[src/rtl/comp_pkg.sv]
`timescale 1ns/1ps
`default_nettype none
// ============================================================================
// Module      : comp_pkg
// Description : Shared types and constants for the sequential magnitude
//               comparator: FSM state encoding, result-vector bit positions
//               and the slice-count helper.
// Revision    : 1.0 - initial release
// ============================================================================
package comp_pkg;

    // Explicit encoding so the state register width is fixed at 2 bits
    typedef enum logic [1:0] {
        IDLE = 2'd0,
        SCAN = 2'd1,
        DONE = 2'd2
    } state_t;

    // Bit positions inside the 3-bit {gt, eq, lt} result vector
    localparam int GT = 2;
    localparam int EQ = 1;
    localparam int LT = 0;

    // Number of DIGIT-wide slices in a WIDTH-bit operand (0 guards a bad DIGIT)
    function automatic int num_slices(input int width, input int digit);
        return (digit > 0) ? (width / digit) : 0;
    endfunction

endpackage
`default_nettype wire

[src/rtl/comp_slice.sv]
`timescale 1ns/1ps
`default_nettype none
// ============================================================================
// Module      : comp_slice
// Description : DIGIT-bit combinational unsigned magnitude comparator.
//               Exactly one of gt/eq/lt is high for any input pair.
// Ports       : a, b  - DIGIT-bit unsigned operands
//               gt    - a > b
//               eq    - a == b
//               lt    - a < b
// Revision    : 1.0 - initial release
// ============================================================================
module comp_slice #(
    parameter int DIGIT = 4
) (
    input  logic [DIGIT-1:0] a,
    input  logic [DIGIT-1:0] b,
    output logic             gt,
    output logic             eq,
    output logic             lt
);

    assign gt = (a > b);
    assign eq = (a == b);
    assign lt = (a < b);

endmodule
`default_nettype wire

[src/rtl/mag_comp_seq.sv]
`timescale 1ns/1ps
`default_nettype none
// ============================================================================
// Module      : mag_comp_seq
// Description : Sequential WIDTH-bit magnitude comparator, signed or unsigned.
//               Scans operands MSB-first, DIGIT bits per cycle, and stops on
//               the first differing slice. Valid/ready on both sides.
// Ports       : clk, rst_n            - clock, async active-low reset
//               in_valid / in_ready   - operand handshake
//               a, b, signed_mode     - operands and compare mode
//               out_valid / out_ready - verdict handshake
//               gt, eq, lt            - registered one-hot verdict
// Revision    : 1.0 - initial release
// ============================================================================
module mag_comp_seq
    import comp_pkg::*;
#(
    parameter int WIDTH = 16,
    parameter int DIGIT = 4
) (
    input  logic             clk,
    input  logic             rst_n,
    input  logic             in_valid,
    output logic             in_ready,
    input  logic [WIDTH-1:0] a,
    input  logic [WIDTH-1:0] b,
    input  logic             signed_mode,
    output logic             out_valid,
    input  logic             out_ready,
    output logic             gt,
    output logic             eq,
    output logic             lt
);

    localparam int c_NSLICE = num_slices(WIDTH, DIGIT);
    localparam int c_CNT_W  = (c_NSLICE > 1) ? $clog2(c_NSLICE) : 1;

    // Parameter sanity; DIGIT is tested first so the modulo never divides by 0
    generate
        if ((DIGIT < 1) || ((WIDTH % ((DIGIT < 1) ? 1 : DIGIT)) != 0)) begin : g_bad_params
            $fatal(1, "mag_comp_seq: WIDTH must be a non-zero multiple of DIGIT >= 1");
        end
    endgenerate

    state_t             r_state;
    state_t             w_next;
    logic [WIDTH-1:0]   r_a;
    logic [WIDTH-1:0]   r_b;
    logic               r_signed;
    logic [c_CNT_W-1:0] r_cnt;
    logic [2:0]         r_res;

    logic [DIGIT-1:0]   w_sa;
    logic [DIGIT-1:0]   w_sb;
    logic               w_gt;
    logic               w_eq;
    logic               w_lt;
    logic [2:0]         w_slice_res;
    logic               w_first;
    logic               w_last;
    logic               w_finish;

    // Counter still holds its load value only during the first SCAN cycle
    assign w_first  = (r_cnt == c_CNT_W'(c_NSLICE - 1));
    assign w_last   = (r_cnt == '0);
    assign w_finish = !w_eq || w_last;

    // Signed compare: flipping the sign bit maps two's complement onto
    // offset binary, so the remaining slices compare correctly as unsigned
    always_comb begin
        w_sa = r_a[WIDTH-1 -: DIGIT];
        w_sb = r_b[WIDTH-1 -: DIGIT];
        if (w_first && r_signed) begin
            w_sa[DIGIT-1] = ~w_sa[DIGIT-1];
            w_sb[DIGIT-1] = ~w_sb[DIGIT-1];
        end
    end

    comp_slice #(
        .DIGIT (DIGIT)
    ) u_slice (
        .a  (w_sa),
        .b  (w_sb),
        .gt (w_gt),
        .eq (w_eq),
        .lt (w_lt)
    );

    always_comb begin
        w_slice_res     = '0;
        w_slice_res[GT] = w_gt;
        w_slice_res[EQ] = w_eq;
        w_slice_res[LT] = w_lt;
    end

    // State register
    always_ff @(posedge clk or negedge rst_n) begin
        if (!rst_n) begin
            r_state <= IDLE;
        end else begin
            r_state <= w_next;
        end
    end

    // Next-state logic
    always_comb begin
        w_next = r_state;
        case (r_state)
            IDLE:    if (in_valid)  w_next = SCAN;
            SCAN:    if (w_finish)  w_next = DONE;
            DONE:    if (out_ready) w_next = IDLE;
            default:                w_next = IDLE;
        endcase
    end

    // Datapath: operand shift registers, slice counter and verdict
    always_ff @(posedge clk or negedge rst_n) begin
        if (!rst_n) begin
            r_a      <= '0;
            r_b      <= '0;
            r_signed <= 1'b0;
            r_cnt    <= '0;
            r_res    <= '0;
        end else begin
            case (r_state)
                IDLE: begin
                    if (in_valid) begin
                        r_a      <= a;
                        r_b      <= b;
                        r_signed <= signed_mode;
                        r_cnt    <= c_CNT_W'(c_NSLICE - 1);
                    end
                end
                SCAN: begin
                    if (w_finish) begin
                        // On the last slice an equal result latches eq
                        r_res <= w_slice_res;
                    end else begin
                        r_a   <= r_a << DIGIT;
                        r_b   <= r_b << DIGIT;
                        r_cnt <= r_cnt - c_CNT_W'(1);
                    end
                end
                DONE: begin
                    if (out_ready) begin
                        r_res <= '0;
                    end
                end
                default: begin
                    r_res <= '0;
                end
            endcase
        end
    end

    assign in_ready  = (r_state == IDLE);
    assign out_valid = (r_state == DONE);
    assign gt        = r_res[GT];
    assign eq        = r_res[EQ];
    assign lt        = r_res[LT];

endmodule
`default_nettype wire

[config.mk]
export PLATFORM = ihp-sg13g2
export DESIGN_NAME = mag_comp_seq
export DESIGN_NICKNAME = d
export VERILOG_FILES = /design/src/rtl/comp_pkg.sv /design/src/rtl/comp_slice.sv /design/src/rtl/mag_comp_seq.sv
export SDC_FILE = /design/constraint.sdc
export NUM_CORES = 1
export LEC_CHECK = 0
export BUFFER_PORTS_ARGS = -buffer_cell sg13g2_buf_2
export CAP_MARGIN = 40
export CORE_AREA = 30 30 108 111
export CTS_CLUSTER_DIAMETER = 80
export DETAILED_ROUTE_END_ITERATION = 16
export DIE_AREA = 0 0 138 141
export GPL_TIMING_DRIVEN = 0
export MAX_ROUTING_LAYER = Metal4
export PLACE_DENSITY = 0.83
export SYNTH_ARGS = -nofsm -noshare
export SYNTH_HDL_FRONTEND = slang
export SYNTH_SLANG_ARGS = --single-unit
[constraint.sdc]
create_clock -name clk -period 2.94 [get_ports clk]
set_clock_uncertainty 0.1 [all_clocks]
set_input_delay 0.294 -clock clk [delete_from_list [all_inputs] [get_ports clk]]
set_output_delay 0.294 -clock clk [all_outputs]
set_load 0.05 [all_outputs]
# == After elaboration in Yosys (flattened, before gate mapping) ==
# Index checks and enable logic that the tools add are counted.
# Widths: inputs -> output; s select.
# classes
n_addsub,1
order_cmp,2
n_eq_ne,8
n_mux,18
bitwise,3
n_reduce_logical,10
# op_table
cell,count
$mux 16,4
$pmux 16 s2,2
$mux 2,5
$pmux 3 s3,1
$reduce_and 3->1,3
$mux 3,2
$ne 2x2->1 const B,3
$pmux 2 s3,1
$eq 2x2->1 const B,2
$eq 4x4->1,1
$gt 4x4->1,1
$logic_not 2->1,2
$lt 4x4->1,1
$pmux 2 s2,1
$not 1->1,3
$eq 2x1->1 const B,1
$mux 1,2
$ne 2x1->1 const B,1
$reduce_and 2->1,1
$reduce_bool 2->1,1
$sub 2x1->2 const B,1
$logic_and 1x1->1,1
$logic_not 1->1,1
$logic_or 1x1->1,1
# totals
ff_bits,40
word_cells,48

# == Logic depth before layout (Yosys ltp) ==
# Gate-level depths: netlist (run 1).
# logic_depth
word_depth,8
ltp_mapped,6
ltp_nobuf,6

# == Cells and area by module ==
# From an unflattened synthesis (run 1), not the netlist that was laid out.
# unflattened
cells_unflattened,261
hier_area_um2,4118.7
# modules_own_cells
mod,instances,cells_each,area_each_um2
mag_comp_seq,1,240,3910.0
comp_slice,1,21,208.7

# == Worst setup path before layout (run 1) ==
# Ideal clock, no wire load.
# synth_path
path_type,register -> register
from,reg r_state[1]
to,reg r_b[8]
setup_ps,138
t_arrival_ps,1279
required_ps,2702
path_slack_ps,1423
path_stages_with_launch,7
n_path_buf,2
synth_period_minus_slack_ps,1517
path_cell_list,dfrbpq_1 nor2_1 and2_1 buf_1 nor2_1 buf_1 a221oi_1
# synth_via
elab_chain_cells,3
elab_cells_between_ends,7
# synth_lines
item,line_no,source
"start, declared",mag_comp_seq.sv:45,state_t r_state;
"start signal, assigned",mag_comp_seq.sv:101,r_state <= w_next;
$logic_not 2->1 *,-,
via in_ready,mag_comp_seq.sv:24,"output logic in_ready,"
$ne 2x2->1 (no source line) or $reduce_bool 2->1 (tied branches),-,
$reduce_and 3->1 (no source line),-,
"end signal, assigned",mag_comp_seq.sv:140,r_b <= r_b << DIGIT;
"end, declared",mag_comp_seq.sv:48,logic [WIDTH-1:0] r_b;
# The timed path passes the listed nets; every way through them passes the cells marked *.
# A chain may end at the register's enable or synchronous reset.

# == Worst setup path in the final report (run 1) ==
# layout_path
from,reg r_b[14]
to,reg r_b[7]
# layout_via
elab_chain_cells,5
# layout_lines
item,line_no,source
$eq 4x4->1,comp_slice.sv:24,assign eq = (a == b);
$logic_not 1->1,mag_comp_seq.sv:66,assign w_finish = !w_eq || w_last;
$logic_or 1x1->1,mag_comp_seq.sv:66,
$ne 2x2->1 (no source line),-,
$reduce_and 3->1 (no source line),-,
# No other way between the ends.

==> results of run 1 <==
[power by group through the flow]
stage / Clock (mW) / Combinational, mW / Sequential (mW)
2_1_floorplan: 0 / 0.351 / 1.14
3_3_place_gp: 0 / 0.477 / 1.13
3_5_place_dp: 0 / 0.517 / 1.14
4_1_cts: 0.231 / 0.522 / 1.13
5_1_grt: 0.251 / 0.587 / 1.14
6_report: 0.229 / 0.522 / 1.13
[synth_stat cells]
cell       n
nand2_1   23
nand3_1    2
or2_1      3
a21oi_1    1
nor2b_1    4
nor3_1     1
nor3_2     1
xnor2_1    4
inv_1     34
o21ai_1   19
nor2_1    29
nand2b_1   2
buf_1      9
nand4_1    1
dfrbpq_1  40
and2_1     1
mux2_1     2
a221oi_1  25
[state kept, by name, summed over array words and instances (netlist names)]
signal,flops
r_res,3
r_a,16
r_signed,1
r_state,2
r_b,16
r_cnt,2
[layout make-up]
cell class / count / share of cell area
Timing Repair Buffer: 57 / 0.122
Buffer: 9 / 0.0164
Clock buffer: 9 / 0.0327
Multi-Input combinational cell: 118 / 0.291
Sequential cell: 40 / 0.491
Inverter: 34 / 0.0464
[layer usage]
metal / up-vias / global-route usage / routed length [um]
Metal4: 0 / 0 / 143
Metal5: - / - / 0
Metal3: 32 / 0.0705 / 2790
Metal1: 844 / - / -
Metal2: 688 / 0.141 / 4080
[critical path, delay by kind of cell (launching register included)]
family	cells	cell delay, ns
AOI/OAI and AO/OA	1	0.17
DFF	1	0.22
and+or+nand+nor	3	0.72
buffers and inverters	2	0.29
xor gates and xnor gates	1	0.10
[final timing paths]
check                             end  slack, ns  depth (start not counted)
max in group asynchronous      r_b[7]       1.87                          4
hold reg to reg              r_res[2]       0.19                          2
setup reg to reg               r_b[7]       1.18                          7
hold / removal                 r_a[1]       0.12                          3
setup / recovery               r_b[7]       1.18                          7
min in group asynchronous  r_state[1]       0.30                          2
[logic make-up (layout without fill, tap and decap cells)]
kind of cell / count (synthesis) / count (layout)
simple gates: 67 / 67
compound gates: 45 / 45
mux: 2 / 2
flops: 40 / 40
buf+inv: 43 / 109
xor+xnor: 4 / 4
[metrics by stage]
step	setup WS, ns	hold slack, ns	power (mW)	cell area [um2]
2_1_floorplan	1.42	0.172	1.49	3370
3_3_place_gp	1.34	0.182	1.61	3740
3_5_place_dp	1.21	0.185	1.66	3860
4_1_cts	1.19	0.122	1.88	3990
5_1_grt	1.04	0.115	1.98	3990
6_report	1.18	0.123	1.88	3990
==> reports/metrics.yaml, run 1 <==
cells_and_area:
  final_util: 0.646
  fin_nets: 306
  n_antenna_cell: 0
  instances_no_fill: 267
  seq_area_um2: 1960
  fillCellCount: 312
  mostFrequentLayoutCells: "41 x buf_2, 40 x dfrbpq_1, 34 x inv_1"
  multi_input_area_um2: 1160
  layout_commonest_cell: "buf_2"
  area_growth_pct: 18.4
  drive_above_1_share: 0.191
critical_path:
  crit_chain: "xnor2_1 -> nand4_1 -> nor3_2 -> nor2_1 -> buf_1 -> buf_1 -> a221oi_1"
  cp-startpoint: "r_b[14]"
  start_kind: "register"
  cp_max_fo: 8
  crit_path_top_delay_cell: "nand4_1"
  end_kind: "register"
  crit_top_cell: "buf_1"
  cp.arrival_ns: 1.73
  cp_data_required_time_ns: 2.92
  r2r_start: "r_b[14]"
  crit_type: "reg2reg"
  max_stage_delay_ns: 0.30
timing:
  max_slew.worst_pin.slew_ns: 0.307
  finalSetupTns_ns: 0
  finalCritPeriodShare: 0.598
  max_freq_mhz: 569
  hold_violations: 0
  setup-violations-final: 0
  period_needed_ns: 1.76
  maxSlewHeadroom: 0.878
  maxSlewViolCount: 0
  grt_setup_unrepaired: "false"
  drv_fanout: 0
logic_synthesis:
  synth_simple_gate_area_frac: 0.155
  yosysTopAreaCell: "dfrbpq_1"
  ys_ff_latch: 40
  synth_area_um2: 3370
  yosysSeqAreaShare: 0.581
  muxShareOfSynthArea: 0.0108
  synth_compound_area_frac: 0.161
  netlist_top_cells_area: "dfrbpq_1 58%, a221oi_1 11%, nor2_1 6.2%"
  avgSynthCellArea_um2: 16.8
  synth_top_area_share: 0.581
  yosysWarnings: 1
  ys_types: 18
  synthesis.nets: 238
  synth_cells: 201
  synth_xor_area_frac: 0.0172
  synth_comb_area_leader: "compound AO/OA/AOI/OAI gates"
global_route:
  grt-ovfl-total: 0
  grt_pass1_wl_mm: 10.8
  antenna_found_initial: 0
  grt_use_total: 0.0706
  grt_pass1_vias: 1710
  grt_max_degree: 9
cts:
  numCtsBuffers: 9
  htree_num_levels: 3
  clk_pin_slew_ns: 0.04
  cts_tree: "built"
  clock-sinks: 40
  cts_resized: 0
  cts_hold_buf: 0
  cts-root-buf: "buf_4"
  insertion_delay_ns: 0.23
  cts_setup_buffers: 0
  cts_buffer_depth: 2
min_path:
  min_from: "a[1]"
  hp-class: "in2reg"
pwr:
  power.density_nw_per_um2: 471
  switchingPower_mw: 0.510
  p_clk_frac: 0.122
  sw_frac_of_total: 0.271
  pwr-share-comb: 0.277
  power.internal_mw: 1.37
  p_seq_frac: 0.601
  ir_drop_uv: 2990
  leakage_nw: 158
floorplanning:
  start_util: 0.546
  dieArea_um2: 19500
  fp-row-count: 21
  die_h_um: 141
  pin_count: 42
  n_tap_cell: 0
  core_area_um2: 6170
  die_w_um: 138
routing:
  routedWlPerCell_um: 26.3
  vias_per_cell: 5.86
  ant_nets: 0
  num_vias: 1564
  wirelength_mm: 7.02
  drtIter0Drc: 71
  remaining_drc_errors: 0
  drt_pass1_iterations: 4
run_status:
  outcome: "finished, final reports clean"
placed_design:
  place_congestion: 0.625
  dpl.hpwl_mm: 5.71
  place_inst: 258
  portBuffers: 41
flow_run:
  cap_violations: 0
Note: power is estimated with default switching activity, not from simulation.
==> run 2: changes to the inputs <==
- CORE_AREA: 30 30 108 111 -> 30 30 111 114
- DIE_AREA: 0 0 138 141 -> 0 0 141 144
- PLACE_DENSITY: 0.83 -> 0.78
- clock period: 2.94 -> 1.7 ns (I/O delays scaled with it)
==> run 2 against run 1 <==
Compared with the run above:
- cell count is 3.0% higher
- critical path depth is 1 higher
- clock power is 73% higher
- maximum frequency is 10% higher
- largest power group unchanged
- highest routed layer unchanged
==> reports/metrics.yaml, run 2 (same netlist as run 1, synthesis figures left out) <==
run_status:
  outcome: "finished, final reports clean"
cts:
  clock-sinks: 40  # unchanged
  cts_tree: "built"
  cts_buffer_depth: 2  # unchanged
  clk_pin_slew_ns: 0.04  # about the same
  htree_num_levels: 3  # unchanged
  cts-root-buf: "buf_4"
  numCtsBuffers: 9  # unchanged
  insertion_delay_ns: 0.22  # about the same
global_route:
  grt_pass1_wl_mm: 11.1  # +2.1%
  grt_max_degree: 9  # unchanged
  grt-ovfl-total: 0  # unchanged
  grt_use_total: 0.0694  # -0.00116
  grt_pass1_vias: 1688  # -1.3%
  antenna_found_initial: 0  # unchanged
cells_and_area:
  reg_top3: "r_a x16, r_b x16, r_res x3"
  mostFrequentLayoutCells: "43 x buf_2, 40 x dfrbpq_1, 34 x inv_1"
  n_antenna_cell: 0  # unchanged
  area_growth_pct: 21.6
  layout_commonest_cell: "buf_2"
  fin_nets: 314  # +2.6%
  drive_above_1_share: 0.196  # +0.00535
placed_design:
  post-place-ws_ns: -0.0690  # -1.28 ns
  dpl.hpwl_mm: 5.72  # +0.18%
  portBuffers: 41  # unchanged
  place_congestion: 0.626  # +0.29%
routing:
  drt_pass1_iterations: 4  # unchanged
  drtIter0Drc: 120  # +69%
  wl_metal2_mm: 4.03  # -1.4%
  remaining_drc_errors: 0  # unchanged
  num_vias: 1604  # +2.6%
  metal3WireLength_mm: 2.85  # +1.9%
  wirelength_mm: 7.30  # +4.1%
  wl_metal4_um: 433  # +200%
  ant_nets: 0  # unchanged
  vias_per_cell: 5.83  # -0.43%
  routedWlPerCell_um: 26.6  # +1.0%
floorplanning:
  die_h_um: 144  # +2.1%
  core_area_um2: 6710  # +8.6%
  pin_count: 42  # unchanged
  die_w_um: 141  # +2.2%
  fp-row-count: 22  # +4.8%
  n_tap_cell: 0  # unchanged
  dieArea_um2: 20300  # +4.3%
  start_util: 0.503  # -0.0434
timing:
  hold_ws_ns: 0.0144  # -0.108 ns
  maxSlewHeadroom: 0.904  # +0.0263
  period_needed_ns: 1.59  # -0.165 ns
  finalCritPeriodShare: 0.936  # +0.339
  maxSlewViolCount: 0  # unchanged
  hold_violations: 0  # unchanged
  drv_fanout: 0  # unchanged
  final.setup.worst_slack_ns: 0.108  # -1.07 ns
  setup-violations-final: 0  # unchanged
  grt_setup_unrepaired: "false"
  max_freq_mhz: 628  # +10%
  max_slew.worst_pin.slew_ns: 0.241  # -0.0660 ns
  finalSetupTns_ns: 0  # unchanged
critical_path:
  worst-path-buf-inv: 4  # +2
  crit_chain: "xnor2_1 -> nand4_1 -> buf_2 -> nor3_2 -> buf_1 -> buf_1 -> buf_1 -> a221oi_1"
  max_stage_delay_ns: 0.23  # -0.07 ns
  cp_data_required_time_ns: 1.69  # -1.23 ns
  start_kind: "register"
  crit_family: "buffers and inverters"
  cp_max_fo: 8  # unchanged
  crit_path_top_delay_cell: "dfrbpq_1"
  crit_type: "reg2reg"
  cp.arrival_ns: 1.58  # -0.15 ns
  end_kind: "register"
  crit_top_cell: "buf_1"
pwr:
  fin_total_pwr_mw: 3.28  # +75%
  leakage_nw: 185  # +17%
  ir_drop_uv: 4260  # +42%
  power.density_nw_per_um2: 801  # +70%
flow_run:
  cap_violations: 0  # unchanged
min_path:
  hp-class: "in2reg"
## run 2: what timing repair did
item                                    CTS  global route
pin swaps                                 1             1
hold buffers                              3             2
gates resized for setup                   0             2
endpoints found under the setup margin   16            25
setup buffers                             1             2
endpoints found under the hold margin     3             2
## run 2: per-layer routing
metal,vias up,share of wire,track usage
Metal2,701,0.55,0.134
Metal4,0,0.059,0.00587
Metal3,47,0.39,0.0688
Metal5,-,0,-
Metal1,856,-,-
## run 2: area by class of cell
cell class                 instances  area, um2
timing repair buffer              65        595
inverter                          34        185
multi-input combinational        118       1160
buffer                             9       65.3
sequential                        40       1960
clock buffer                       9        131
fill                             356       2610
## run 2: worst register-to-register path, stage delays in order, from the launching register on
cell and delay, ns:
dfrbpq_1 0.23, xnor2_1 0.12, nand4_1 0.13, buf_2 0.12, nor3_2 0.13, buf_1 0.17
buf_1 0.13, buf_1 0.20, a221oi_1 0.13
## run 2: power by group
part	total [mW]	switching (mW)	internal (mW)
clock	0.397	0.203	0.194
combinational	0.928	0.554	0.374
sequential	1.96	0.135	1.82
total	3.28	0.892	2.39
## run 2: stage by stage
stage	area, um2	instances	utilization
floorplan	3370	201	-
global placement	3740	242	0.558
detailed placement	3860	258	0.575
CTS	4050	271	0.603
global route	4100	275	0.611
finish	4100	275	0.611
## run 2: path summary, 6_finish.rpt
check,slack [ns],cells after the start,startpoint,to
worst min register to register,0.20,2,r_res[1],r_res[1]
min in group asynchronous,0.19,2,rst_n,r_state[1]
worst max register to register,0.11,8,r_a[13],r_b[4]
max in group asynchronous,0.74,4,rst_n,r_b[3]
worst min-delay path,0.01,3,b[1],r_b[1]
worst max-delay path,0.11,8,r_a[13],r_b[4]
